--- src/rtl/ula_pkg.sv ---
// Shared ULA definitions: divider FSM states and a wide two's-complement negation
// that narrower datapaths use by zero-extending their operand and truncating the result.
package ula_pkg;

  localparam int DIV_MAX_W = 128;

  typedef enum logic [2:0] {
    IDLE,
    PREP,
    ITER,
    FIX,
    DONE
  } div_state_t;

  function automatic logic [DIV_MAX_W-1:0] twos_neg(input logic [DIV_MAX_W-1:0] x);
    return ~x + DIV_MAX_W'(1);
  endfunction

endpackage

--- src/rtl/seq_divider_if.sv ---
// Request/response bundle between the datapath (master) and the sequential divider (slave).
interface seq_divider_if #(
  parameter int N = 64
);
  logic         in_valid;
  logic         in_ready;
  logic         op_signed;
  logic [N-1:0] dividend;
  logic [N-1:0] divisor;
  logic         out_valid;
  logic         out_ready;
  logic [N-1:0] quotient;
  logic [N-1:0] remainder;
  logic         busy;

  modport master (
    output in_valid, op_signed, dividend, divisor, out_ready,
    input  in_ready, out_valid, quotient, remainder, busy
  );

  modport slave (
    input  in_valid, op_signed, dividend, divisor, out_ready,
    output in_ready, out_valid, quotient, remainder, busy
  );
endinterface

--- src/rtl/rippleSubAdder.sv ---
// Ripple-carry adder/subtractor: d=1 computes a-b (cout=1 means no borrow), d=0 computes a+b.
module rippleSubAdder #(
  parameter int N = 8
) (
  input  logic [N-1:0] a,
  input  logic [N-1:0] b,
  input  logic         d,
  output logic [N-1:0] s,
  output logic         cout
);

  logic [N-1:0] bx;

  assign bx = b ^ {N{d}};

  always_comb begin
    logic carry;
    s     = '0;
    carry = d;
    for (int i = 0; i < N; i++) begin
      s[i]  = a[i] ^ bx[i] ^ carry;
      carry = (a[i] & bx[i]) | (carry & (a[i] ^ bx[i]));
    end
    cout = carry;
  end

endmodule

--- src/rtl/seq_divider.sv ---
// Restoring divider for DIV/DIVU/REM/REMU, one quotient bit per cycle; result after N+3 cycles
// (2 for divide-by-zero / signed overflow). Result is held with out_valid until out_ready.
module seq_divider
  import ula_pkg::*;
#(
  parameter int N = 64
) (
  input  logic           clk,
  input  logic           reset,
  seq_divider_if.slave   io
);

  localparam int           CNT_W   = $clog2(N);
  localparam logic [N-1:0] INT_MIN = {1'b1, {(N-1){1'b0}}};

  div_state_t   state_q, state_d;
  logic [N-1:0] dvd_q, dvd_d;
  logic [N-1:0] dvs_q, dvs_d;
  logic         sgn_q, sgn_d;
  logic [N-1:0] r_q, r_d;
  logic [N-1:0] q_q, q_d;
  logic [CNT_W-1:0] cnt_q, cnt_d;
  logic         neg_quo_q, neg_quo_d;
  logic         neg_rem_q, neg_rem_d;
  logic [N-1:0] quotient_q, quotient_d;
  logic [N-1:0] remainder_q, remainder_d;
  logic         out_valid_q, out_valid_d;
  logic         busy_q, busy_d;
  logic         in_ready_q, in_ready_d;

  logic [N:0]   trial_t;
  logic [N:0]   add_b;
  logic [N:0]   add_diff;
  logic         add_cout;
  logic [N-1:0] mag_a;
  logic [N-1:0] mag_b;
  logic         unused_diff_msb;

  function automatic logic [N-1:0] neg_n(input logic [N-1:0] x);
    logic [DIV_MAX_W-1:0] wide;
    wide        = '0;
    wide[N-1:0] = x;
    wide        = twos_neg(wide);
    return wide[N-1:0];
  endfunction

  // Partial remainder never reaches 2^N, so the difference MSB carries no information.
  assign trial_t         = {r_q, q_q[N-1]};
  assign add_b           = {1'b0, dvs_q};
  assign unused_diff_msb = add_diff[N];

  rippleSubAdder #(.N(N+1)) u_trial_sub (
    .a    (trial_t),
    .b    (add_b),
    .d    (1'b1),
    .s    (add_diff),
    .cout (add_cout)
  );

  assign mag_a = (sgn_q && dvd_q[N-1]) ? neg_n(dvd_q) : dvd_q;
  assign mag_b = (sgn_q && dvs_q[N-1]) ? neg_n(dvs_q) : dvs_q;

  always_comb begin
    state_d     = state_q;
    dvd_d       = dvd_q;
    dvs_d       = dvs_q;
    sgn_d       = sgn_q;
    r_d         = r_q;
    q_d         = q_q;
    cnt_d       = cnt_q;
    neg_quo_d   = neg_quo_q;
    neg_rem_d   = neg_rem_q;
    quotient_d  = quotient_q;
    remainder_d = remainder_q;

    case (state_q)
      IDLE: begin
        if (io.in_valid) begin
          dvd_d   = io.dividend;
          dvs_d   = io.divisor;
          sgn_d   = io.op_signed;
          state_d = PREP;
        end
      end
      PREP: begin
        r_d       = '0;
        q_d       = mag_a;
        dvs_d     = mag_b;
        cnt_d     = CNT_W'(N - 1);
        neg_quo_d = sgn_q & (dvd_q[N-1] ^ dvs_q[N-1]);
        neg_rem_d = sgn_q & dvd_q[N-1];
        if (dvs_q == '0) begin
          quotient_d  = '1;
          remainder_d = dvd_q;
          state_d     = DONE;
        end else if (sgn_q && dvd_q == INT_MIN && (&dvs_q)) begin
          quotient_d  = dvd_q;
          remainder_d = '0;
          state_d     = DONE;
        end else begin
          state_d = ITER;
        end
      end
      ITER: begin
        if (add_cout) begin
          r_d = add_diff[N-1:0];
          q_d = {q_q[N-2:0], 1'b1};
        end else begin
          r_d = trial_t[N-1:0];
          q_d = {q_q[N-2:0], 1'b0};
        end
        cnt_d = cnt_q - CNT_W'(1);
        if (cnt_q == '0) begin
          state_d = FIX;
        end
      end
      FIX: begin
        quotient_d  = neg_quo_q ? neg_n(q_q) : q_q;
        remainder_d = neg_rem_q ? neg_n(r_q) : r_q;
        state_d     = DONE;
      end
      DONE: begin
        if (io.out_ready) begin
          state_d = IDLE;
        end
      end
      default: state_d = IDLE;
    endcase

    out_valid_d = (state_d == DONE);
    busy_d      = (state_d != IDLE);
    in_ready_d  = (state_d == IDLE);
  end

  always_ff @(posedge clk or posedge reset) begin
    if (reset) begin
      state_q     <= IDLE;
      dvd_q       <= '0;
      dvs_q       <= '0;
      sgn_q       <= 1'b0;
      r_q         <= '0;
      q_q         <= '0;
      cnt_q       <= '0;
      neg_quo_q   <= 1'b0;
      neg_rem_q   <= 1'b0;
      quotient_q  <= '0;
      remainder_q <= '0;
      out_valid_q <= 1'b0;
      busy_q      <= 1'b0;
      in_ready_q  <= 1'b1;
    end else begin
      state_q     <= state_d;
      dvd_q       <= dvd_d;
      dvs_q       <= dvs_d;
      sgn_q       <= sgn_d;
      r_q         <= r_d;
      q_q         <= q_d;
      cnt_q       <= cnt_d;
      neg_quo_q   <= neg_quo_d;
      neg_rem_q   <= neg_rem_d;
      quotient_q  <= quotient_d;
      remainder_q <= remainder_d;
      out_valid_q <= out_valid_d;
      busy_q      <= busy_d;
      in_ready_q  <= in_ready_d;
    end
  end

  assign io.in_ready  = in_ready_q;
  assign io.out_valid = out_valid_q;
  assign io.busy      = busy_q;
  assign io.quotient  = quotient_q;
  assign io.remainder = remainder_q;

endmodule

--- src/flat_wrapper.sv ---
// flat-port wrapper written by rule: the top's interface ports become plain ports
module seq_divider_flat import ula_pkg::*;
#(
  parameter int N = 64
)
  (clk, reset, io_in_valid, io_op_signed, io_dividend, io_divisor, io_out_ready, io_in_ready, io_out_valid, io_quotient, io_remainder, io_busy);
  seq_divider_if #(.N(N)) io_i ();
  input  logic clk;
  input  logic reset;
  input wire logic [$bits(io_i.in_valid)-1:0] io_in_valid;
  input wire logic [$bits(io_i.op_signed)-1:0] io_op_signed;
  input wire logic [$bits(io_i.dividend)-1:0] io_dividend;
  input wire logic [$bits(io_i.divisor)-1:0] io_divisor;
  input wire logic [$bits(io_i.out_ready)-1:0] io_out_ready;
  output wire logic [$bits(io_i.in_ready)-1:0] io_in_ready;
  output wire logic [$bits(io_i.out_valid)-1:0] io_out_valid;
  output wire logic [$bits(io_i.quotient)-1:0] io_quotient;
  output wire logic [$bits(io_i.remainder)-1:0] io_remainder;
  output wire logic [$bits(io_i.busy)-1:0] io_busy;
  assign io_i.in_valid = io_in_valid;
  assign io_i.op_signed = io_op_signed;
  assign io_i.dividend = io_dividend;
  assign io_i.divisor = io_divisor;
  assign io_i.out_ready = io_out_ready;
  assign io_in_ready = io_i.in_ready;
  assign io_out_valid = io_i.out_valid;
  assign io_quotient = io_i.quotient;
  assign io_remainder = io_i.remainder;
  assign io_busy = io_i.busy;
  seq_divider #(.N(N)) u_core (.clk(clk), .reset(reset), .io(io_i));
endmodule
--- config.mk ---
export PLATFORM = ihp-sg13g2
export DESIGN_NAME = seq_divider_flat
export DESIGN_NICKNAME = d
export VERILOG_FILES = /design/src/rtl/ula_pkg.sv /design/src/rtl/seq_divider_if.sv /design/src/rtl/rippleSubAdder.sv /design/src/rtl/seq_divider.sv /design/src/flat_wrapper.sv
export SDC_FILE = /design/constraint.sdc
export NUM_CORES = 1
export LEC_CHECK = 0
export ABC_AREA = 1
export BUFFER_PORTS_ARGS = -buffer_cell sg13g2_buf_2
export CELL_PAD_IN_SITES_DETAIL_PLACEMENT = 1
export CELL_PAD_IN_SITES_GLOBAL_PLACEMENT = 1
export CORE_MARGIN = 30
export CORE_UTILIZATION = 35
export CTS_CLUSTER_DIAMETER = 40
export DETAILED_ROUTE_END_ITERATION = 7
export PLACE_DENSITY_LB_ADDON = 0.1
export SYNTH_ARGS = -nofsm -noshare
export SYNTH_HDL_FRONTEND = slang
export SYNTH_SLANG_ARGS = --single-unit
--- constraint.sdc ---
create_clock -name clk -period 9.8 [get_ports clk]
set_input_delay 1.96 -clock clk [delete_from_list [all_inputs] [get_ports clk]]
set_output_delay 1.96 -clock clk [all_outputs]
set_load 0.02 [all_outputs]
==> flow_summary.json, run 1 <==
{
  "p_per_area_mw_per_mm2": 91.0,
  "viasPerCell": 6.05,
  "status": "complete, but fails checks",
  "skew_ps": 12.9,
  "crit_fanout": 8,
  "cts_made_buffers": 110,
  "start_kind": "register",
  "seq_area_frac_synth": 0.403,
  "cts_tree": "built",
  "yosysWarnings": 1,
  "tightest_slew_ps": 497,
  "required_ps": 10020,
  "final_nets": 3697,
  "drt_iter0_drc": 896,
  "synth_common_cells": "nand2_1 (474), dfrbpq_1 (398), o21ai_1 (266), a21oi_1 (257), nor2_1 (256)",
  "wl_metal2_um": 63500,
  "io_buffers": 263,
  "grt_max_degree": 17,
  "synth-seq-cells": 398,
  "ys_types": 36,
  "end_kind": "register",
  "htreeDepth": 4,
  "wl_um": 123000,
  "n_antenna_cell": 0,
  "yosysTopAreaCellShare": 0.403,
  "worstHoldPathType": "reg2reg",
  "cts_setup_buffers": 0,
  "die_w_um": 432,
  "grt_pass1_vias": 23800,
  "clock-sinks": 398,
  "drt_pass1_iterations": 5,
  "cts_root_buf": "buf_16",
  "grt_pass1_wl_um": 181000,
  "max_slew_margin": 0.802,
  "setup_violations": 0,
  "ff2ff_setup_slack_ps": 1500,
  "antenna_found_initial": 0,
  "num_vias": 22000,
  "arrival_ps": 8520,
  "rr_startpoint": "u_core.dvs_q[0]$_DFFE_PP0P_",
  "critPathKind": "reg2reg",
  "ant_nets": 0,
  "clock_path_buffers": 3,
  "syn_inst": 3253,
  "hpwl_um": 102000,
  "slew_violations": 0,
  "grt_overflow": 0,
  "clk_pin_slew_worst_paths_ps": 20,
  "rsz0062_at_grt": "false",
  "hold_viol_final": 0,
  "grt.total_usage": 0.0849,
  "taps": 0,
  "synth_largest_area_cell": "dfrbpq_1",
  "cts_resized": 0,
  "finalCriticalPeriod_ps": 8300,
  "post-route-period-util": 0.847,
  "yosys.cell_count.top_type": "nand2_1",
  "dr_wl_metal3_um": 57600,
  "ff2ff_path_depth": 133,
  "cap_violations": 0,
  "drive_gt1_frac": 0.191,
  "syn_nets": 3386,
  "wl_metal4_um": 1690,
  "critPathMaxStageDelay_ps": 230,
  "cp-startpoint": "u_core.dvs_q[0]$_DFFE_PP0P_",
  "r2r-end": "u_core.io.remainder[20]$_DFFE_PP0P_",
  "area_delta_synth_final_pct": 10.4,
  "clk_latency_ps": 350,
  "io_pins": 264,
  "pre_cts_ws_ps": 1480,
  "synth_area_mm2": 0.0484,
  "gp_congestion": 0.518,
  "fp-row-count": 98,
  "die_area_mm2": 0.186,
  "start_util": 0.352,
  "crit_top_cell": "nor2_2",
  "die_h_um": 432,
  "wl_per_cell_um": 33.8,
  "core_mm2": 0.138,
  "failed_checks": "max-fanout violations",
  "avgSynthCellArea_um2": 14.9,
  "route.detailed.drc": 0,
  "ys.flop_type": "dfrbpq_1",
  "cts_hold_buf": 0,
  "cp-endpoint": "u_core.io.remainder[20]$_DFFE_PP0P_",
  "crit_path_top_delay_cell": "dfrbpq_1",
  "leakage_nw": 5290,
  "synthTopCellsByArea": "dfrbpq_1 (40%), nand2_1 (7.1%), buf_8 (7.0%)",
  "layout_setup_ws_ps": 1500,
  "ir_worst_vdd_v": 0.00241,
  "tns_ps": 0,
  "max_freq_ghz": 0.120,
  "drv_fanout": 1
}
==> flip-flops by register name (all words and copies together) (netlist names) <==
signal,count
u_core.dvs_q,64
u_core.cnt_q,6
u_core.neg_quo_q,1
u_core.io.busy,1
u_core.io.out_valid,1
u_core.io.in_ready,1
u_core.r_q,64
u_core.q_q,64
u_core.neg_rem_q,1
u_core.sgn_q,1
u_core.dvd_q,64
u_core.io.remainder,64
u_core.io.quotient,64
u_core.state_q,2
==> worst max-delay path: cells and delay by family (launching register included) <==
| kind | cells | cell delay, ps |
|---|---|---|
| and+or+nand+nor | 65 | 4110 |
| DFF | 1 | 230 |
| muxes | 1 | 200 |
| buffers and inverters | 66 | 3540 |
| AOI/OAI and AO/OA | 1 | 70 |
==> routing by layer <==
layer | vias to the layer above | GRT usage | part of all wire
Metal2 | 10200 | 0.198 | 0.52
Metal3 | 220 | 0.145 | 0.47
Metal4 | 0 | 0.00110 | 0.014
Metal5 | - | 0 | 0
Metal1 | 11600 | - | -
==> stage by stage <==
step / power [mW] / cell area [um2] / hold slack, ps / instances / util
2_1_floorplan: 2.23 / 48400 / 289 / 3253 / -
3_3_place_gp: 2.22 / 47200 / 287 / 3452 / 0.343
3_5_place_dp: 2.22 / 47200 / 290 / 3452 / 0.343
4_1_cts: 4.88 / 53400 / 298 / 3633 / 0.388
5_1_grt: 4.96 / 53400 / 309 / 3633 / 0.388
6_report: 4.86 / 53400 / 293 / 3633 / 0.388
==> placed cells by master (no fill, tap or decap), types with 2 or more instances in the layout <==
| cell | Yosys | routed |
|---|---|---|
| a21oi_2 | 4 | 4 |
| nor2b_1 | 4 | 4 |
| a21o_1 | 2 | 2 |
| a22oi_1 | 157 | 157 |
| nor2_2 | 69 | 69 |
| mux2_1 | 76 | 76 |
| nand2_2 | 115 | 115 |
| buf_2 | 25 | 263 |
| inv_2 | 40 | 58 |
| dfrbpq_1 | 398 | 398 |
| xnor2_1 | 206 | 206 |
| nand3b_1 | 28 | 28 |
| xor2_1 | 15 | 15 |
| nor2_1 | 256 | 256 |
| a21oi_1 | 257 | 257 |
| nor3_1 | 24 | 24 |
| nor4_1 | 26 | 26 |
| buf_1 | 131 | 270 |
| nor3_2 | 3 | 3 |
| buf_8 | 144 | 10 |
| o21ai_1 | 266 | 266 |
| nand3_1 | 166 | 166 |
| nand4_1 | 10 | 10 |
| or2_1 | 5 | 5 |
| nand2_1 | 474 | 474 |
| inv_4 | 30 | 45 |
| nand2b_1 | 29 | 29 |
| inv_1 | 254 | 268 |
| buf_16 | 15 | 124 |
==> worst min-delay path by stage <==
stage                                            start  depth (start not counted)                            endpoint  slack, ps
detailed placement  u_core.io.quotient[15]$_DFFE_PP0P_                          2  u_core.io.quotient[15]$_DFFE_PP0P_        290
finish              u_core.io.quotient[18]$_DFFE_PP0P_                          2  u_core.io.quotient[18]$_DFFE_PP0P_        290
CTS                 u_core.io.quotient[18]$_DFFE_PP0P_                          2  u_core.io.quotient[18]$_DFFE_PP0P_        300
global placement    u_core.io.quotient[18]$_DFFE_PP0P_                          2  u_core.io.quotient[18]$_DFFE_PP0P_        290
global route        u_core.io.quotient[15]$_DFFE_PP0P_                          2  u_core.io.quotient[15]$_DFFE_PP0P_        310
floorplan                     u_core.sgn_q$_DFFE_PP0P_                          2            u_core.sgn_q$_DFFE_PP0P_        290
==> where the power goes <==
part / internal, mW / switching (mW)
clock: 1.93 / 0.722
combinational: 0.0171 / 0.0310
sequential: 2.16 / 0
total: 4.10 / 0.753
==> kinds of logic (layout without fill, tap and decap cells) <==
family          count (synthesis)  in the layout  share of synthesized area
xor+xnor                      221            221                     0.0663
buf+inv                       659           1039                      0.156
mux                            77             77                     0.0289
compound gates                687            687                      0.135
simple gates                 1211           1211                      0.211
flops                         398            398                      0.403
==> cell type report <==
class | count | area (um2)
flip-flops and latches | 398 | 19500
multi-input cells | 2196 | 21400
clock inverters | 47 | 370
clock buffers | 134 | 5860
repair buffers | 533 | 4350
inverters | 325 | 2020
fillers | 9740 | 84200
(Power assumes the default switching activity.)
==> run 2: changes to the inputs <==
clock period = 8.14 ns   (was 9.8 ns; I/O delays follow)
==> flow_summary.json, run 2 (same netlist as run 1, synthesis figures left out) <==
{
  "status": "complete, but fails checks",
  "failed_checks": "max-fanout violations",
  "antenna_found_initial": 0,
  "postPlaceCellArea_mm2": 0.0473,
  "arrival_ps": 7980,
  "required_ps": 8370,
  "grt_pass1_vias": 24000,
  "setup_violations": 0,
  "rsz0062_at_grt": "true",
  "clkPwrFrac": 0.544,
  "crit_path_top_delay_cell": "dfrbpq_2",
  "critPathMaxStageDelay_ps": 210,
  "core_mm2": 0.138,
  "cts_made_buffers": 112,
  "crit_top_cell": "nor2_2",
  "n_antenna_cell": 0,
  "tns_ps": 0,
  "ant_nets": 0,
  "max_slew_margin": 0.811,
  "grt_max_degree": 17,
  "seq_power_share": 0.446,
  "critPathKind": "reg2reg",
  "gp_congestion": 0.517,
  "end_kind": "register",
  "worstHoldPathType": "reg2reg",
  "grt_overflow": 0,
  "hpwl_um": 103000,
  "final_common_cell": "nand2_1",
  "drt_iter0_drc": 934,
  "leakage_nw": 5250,
  "drv_fanout": 1,
  "io_pins": 264,
  "pwr-share-comb": 0.010,
  "finalCriticalPeriod_ps": 7750,
  "clock_path_buffers": 3,
  "cts_hold_buf": 0,
  "clk_latency_ps": 350,
  "p_total_mw": 5.82,
  "path_delay_family": "simple AND/OR/NAND/NOR gates",
  "pre_cts_ws_ps": 43.4,
  "fin_hold_ws_ps": 293,
  "max_freq_ghz": 0.129,
  "skew_ps": 13.3,
  "wl_per_cell_um": 34.2,
  "io_buffers": 263,
  "die_h_um": 432,
  "final_nets": 3720,
  "clk_pin_slew_worst_paths_ps": 20,
  "final_area_mm2": 0.0542,
  "viasPerCell": 6.05,
  "power_switching_share": 0.157,
  "cap_violations": 0,
  "crit_fanout": 7,
  "wl_um": 125000,
  "clock-sinks": 398,
  "slew_violations": 0,
  "num_vias": 22100,
  "tightest_slew_ps": 474,
  "hold_viol_final": 0,
  "cts_tree": "built",
  "die_w_um": 432,
  "power.switching_mw": 0.913,
  "internal_power_mw": 4.90,
  "taps": 0,
  "most-common-layout-cells": "nand2_1 (460), dfrbpq_1 (396), buf_2 (279)",
  "area_delta_synth_final_pct": 12.1,
  "drt_pass1_iterations": 5,
  "start_kind": "register",
  "grt.total_usage": 0.0861,
  "route.detailed.drc": 0,
  "layout_setup_ws_ps": 390,
  "post-route-period-util": 0.952,
  "ir_worst_vdd_v": 0.00247,
  "htreeDepth": 4,
  "p_per_area_mw_per_mm2": 107,
  "start_util": 0.352,
  "fp-row-count": 98,
  "die_area_mm2": 0.186,
  "cts_root_buf": "buf_16",
  "drive_gt1_frac": 0.211,
  "grt_pass1_wl_um": 183000,
  "crit_buf_inv": 64
}
## run 2: changes by cell type in the layout (fill, tap and decap cells not counted), sizes merged
cell  previous run  this run
buf            667       687
inv            372       379
## run 2: worst register-to-register path, delay by kind of cell, from the launching register on
kind | cells | stage delay, ps
buffers and inverters | 64 | 3040
flip-flops | 1 | 210
AND/OR/NAND/NOR | 64 | 4080
AO/OA/AOI/OAI | 1 | 140
multiplexers | 1 | 120
## run 2: final timing paths
kind,startpoint,end,slack [ps],cells after the start
hold reg to reg,u_core.io.quotient[20]$_DFFE_PP0P_,u_core.io.quotient[20]$_DFFE_PP0P_,290,2
hold / removal,u_core.io.quotient[20]$_DFFE_PP0P_,u_core.io.quotient[20]$_DFFE_PP0P_,290,2
setup reg to reg,u_core.dvs_q[0]$_DFFE_PP0P_,u_core.io.remainder[52]$_DFFE_PP0P_,390,130
min in group asynchronous,reset,u_core.r_q[61]$_DFFE_PP0P_,1790,3
setup / recovery,u_core.dvs_q[0]$_DFFE_PP0P_,u_core.io.remainder[52]$_DFFE_PP0P_,390,130
max in group asynchronous,reset,u_core.io.remainder[8]$_DFFE_PP0P_,4870,9
## run 2: routing by layer
layer   vias up  GRT usage  routed length, um
Metal1    11600          -                  -
Metal2    10400      0.202              65200
Metal3      177      0.147              58500
Metal4        0          0               1220
Metal5        -          0                  0
## run 2: per-stage QoR
stage | util | instances
global route | 0.394 | 3660
floorplan | - | 3253
detailed placement | 0.344 | 3462
global placement | 0.344 | 3462
finish | 0.394 | 3660
CTS | 0.389 | 3649
## run 2: power groups by stage
stage          combinational [mW]  clock, mW  sequential [mW]
5_1_grt                    0.0634       3.28             2.59
3_3_place_gp               0.0584          0             2.61
6_report                   0.0580       3.17             2.60
2_1_floorplan              0.0186          0             2.64
4_1_cts                    0.0592       3.18             2.59
3_5_place_dp               0.0588          0             2.61
## run 2: layout make-up
type                            instances  area (um2)
Inverter                              325        2020
Clock buffer                          133        5750
Multi-Input combinational cell       2196       21400
Fill cell                            9730       83400
Sequential cell                       398       19500
Timing Repair Buffer                  554        5110
Clock inverter                         54         410
## run 2: timing repair
item	CTS	global route
setup endpoints to repair	0	195
gates resized for setup	0	118
setup buffers	0	11
==> run 3: changes to the inputs <==
CAP_MARGIN = 40   (was default)
MAX_ROUTING_LAYER = Metal4   (was default)
==> flow_summary.json, run 3 (same netlist as run 1, synthesis figures left out) <==
{
  "io_pins": 264,
  "finalCriticalPeriod_ps": 7730,
  "grt_pass1_vias": 24200,
  "fp-row-count": 98,
  "layout_setup_ws_ps": 407,
  "clock-sinks": 398,
  "start_util": 0.352,
  "most-common-layout-cells": "nand2_1 (460), dfrbpq_1 (396), buf_2 (278)",
  "skew_ps": 14.4,
  "htreeDepth": 4,
  "power.switching_mw": 0.914,
  "cp-startpoint": "u_core.dvs_q[0]$_DFFE_PP0P_",
  "path_delay_family": "simple AND/OR/NAND/NOR gates",
  "tightest_slew_ps": 511,
  "postPlaceCellArea_mm2": 0.0473,
  "crit_buf_inv": 64,
  "cts_tree": "built",
  "drt_iter0_drc": 894,
  "grt_pass1_wl_um": 184000,
  "die_area_mm2": 0.186,
  "cts_root_buf": "buf_16",
  "setup_violations": 0,
  "crit_fanout": 7,
  "drv_fanout": 1,
  "start_kind": "register",
  "critPathMaxStageDelay_ps": 210,
  "ant_nets": 0,
  "failed_checks": "max-fanout violations",
  "route.detailed.drc": 0,
  "leakage_nw": 5250,
  "final_area_mm2": 0.0543,
  "p_total_mw": 5.82,
  "cts_made_buffers": 112,
  "tns_ps": 0,
  "clk_pin_slew_worst_paths_ps": 20,
  "dp_cells": 3462,
  "whs_path_depth": 2,
  "wl_per_cell_um": 34.1,
  "worstHoldPathType": "reg2reg",
  "gp_congestion": 0.640,
  "seq_power_share": 0.446,
  "clock_path_buffers": 3,
  "grt_max_degree": 17,
  "grt.total_usage": 0.119,
  "clkPwrFrac": 0.544,
  "max_freq_ghz": 0.129,
  "internal_power_mw": 4.90,
  "hpwl_um": 103000,
  "fin_util": 0.394,
  "viasPerCell": 6.06,
  "die_h_um": 432,
  "crit_top_cell": "nor2_2",
  "final-instance-count-excl-fill": 3660,
  "drt_pass1_iterations": 5,
  "arrival_ps": 7960,
  "ff2ff_setup_slack_ps": 410,
  "io_buffers": 263,
  "final_common_cell": "nand2_1",
  "required_ps": 8370,
  "rsz0062_at_grt": "true",
  "r2r-end": "u_core.io.remainder[55]$_DFFE_PP0P_",
  "pwr-share-comb": 0.010,
  "end_kind": "register",
  "critPathKind": "reg2reg",
  "crit_path_top_delay_cell": "dfrbpq_2",
  "area_delta_synth_final_pct": 12.1,
  "max_slew_margin": 0.796,
  "grt_overflow": 0,
  "n_antenna_cell": 0,
  "taps": 0,
  "hold_viol_final": 0,
  "post-route-period-util": 0.950,
  "core_mm2": 0.138,
  "drive_gt1_frac": 0.211,
  "status": "complete, but fails checks",
  "pre_cts_ws_ps": 43.4,
  "ff2ff_path_depth": 130,
  "power_switching_share": 0.157,
  "holdCritStartpoint": "u_core.io.quotient[20]$_DFFE_PP0P_",
  "p_per_area_mw_per_mm2": 107,
  "cts_hold_buf": 0,
  "slew_violations": 0,
  "n_fill_cell": 9727,
  "final_nets": 3720,
  "wl_um": 125000,
  "ir_worst_vdd_v": 0.00442,
  "hold_end": "u_core.io.quotient[20]$_DFFE_PP0P_",
  "num_vias": 22200,
  "fin_hold_ws_ps": 293,
  "clk_latency_ps": 350,
  "die_w_um": 432,
  "rr_startpoint": "u_core.dvs_q[0]$_DFFE_PP0P_",
  "antenna_found_initial": 0,
  "cap_violations": 0
}
==> run 3: worst max-delay path by stage <==
stage | to | slack (ps) | cells past startpoint
finish | u_core.io.remainder[55]$_DFFE_PP0P_ | 410 | 130
global route | u_core.io.quotient[12]$_DFFE_PP0P_ | -390 | 133
CTS | u_core.io.remainder[15]$_DFFE_PP0P_ | 30 | 131
detailed placement | u_core.io.remainder[15]$_DFFE_PP0P_ | 40 | 131
global placement | u_core.io.remainder[12]$_DFFE_PP0P_ | 320 | 131
floorplan | u_core.io.remainder[63]$_DFFE_PP0P_ | 1460 | 131
==> run 3: layout make-up <==
type,instances,area [um2],share of cell area
Timing Repair Buffer,554,5130,0.0946
Clock inverter,54,410,0.00756
Clock buffer,133,5750,0.106
Inverter,325,2020,0.0373
Multi-Input combinational cell,2196,21400,0.395
Sequential cell,398,19500,0.359
==> run 3: worst reg2reg max path: cells and delay by family, from the launching register on <==
kind | cells | stage delay (ps)
flops | 1 | 210
simple gates | 64 | 4090
mux | 1 | 120
compound gates | 1 | 130
buf+inv | 64 | 3050
==> run 3: power groups by stage <==
stage | clock network, mW | logic [mW] | registers, mW
global placement | 0 | 0.0584 | 2.61
global route | 3.28 | 0.0633 | 2.59
floorplan | 0 | 0.0186 | 2.64
detailed placement | 0 | 0.0588 | 2.61
finish | 3.17 | 0.0576 | 2.60
CTS | 3.18 | 0.0592 | 2.59
==> run 3: per-layer routing <==
layer / global-route usage / wire length (um) / vias up
Metal1: - / - / 11600
Metal3: 0.147 / 58500 / 263
Metal4: 0.000631 / 1640 / 0
Metal2: 0.201 / 64700 / 10300
Metal5: - / 0 / -
==> run 3: repair_timing <==
action | CTS | global route
setup endpoints to repair | 0 | 195
gates resized for setup | 0 | 119
hold endpoints to repair | 0 | 0
setup buffers | 0 | 11
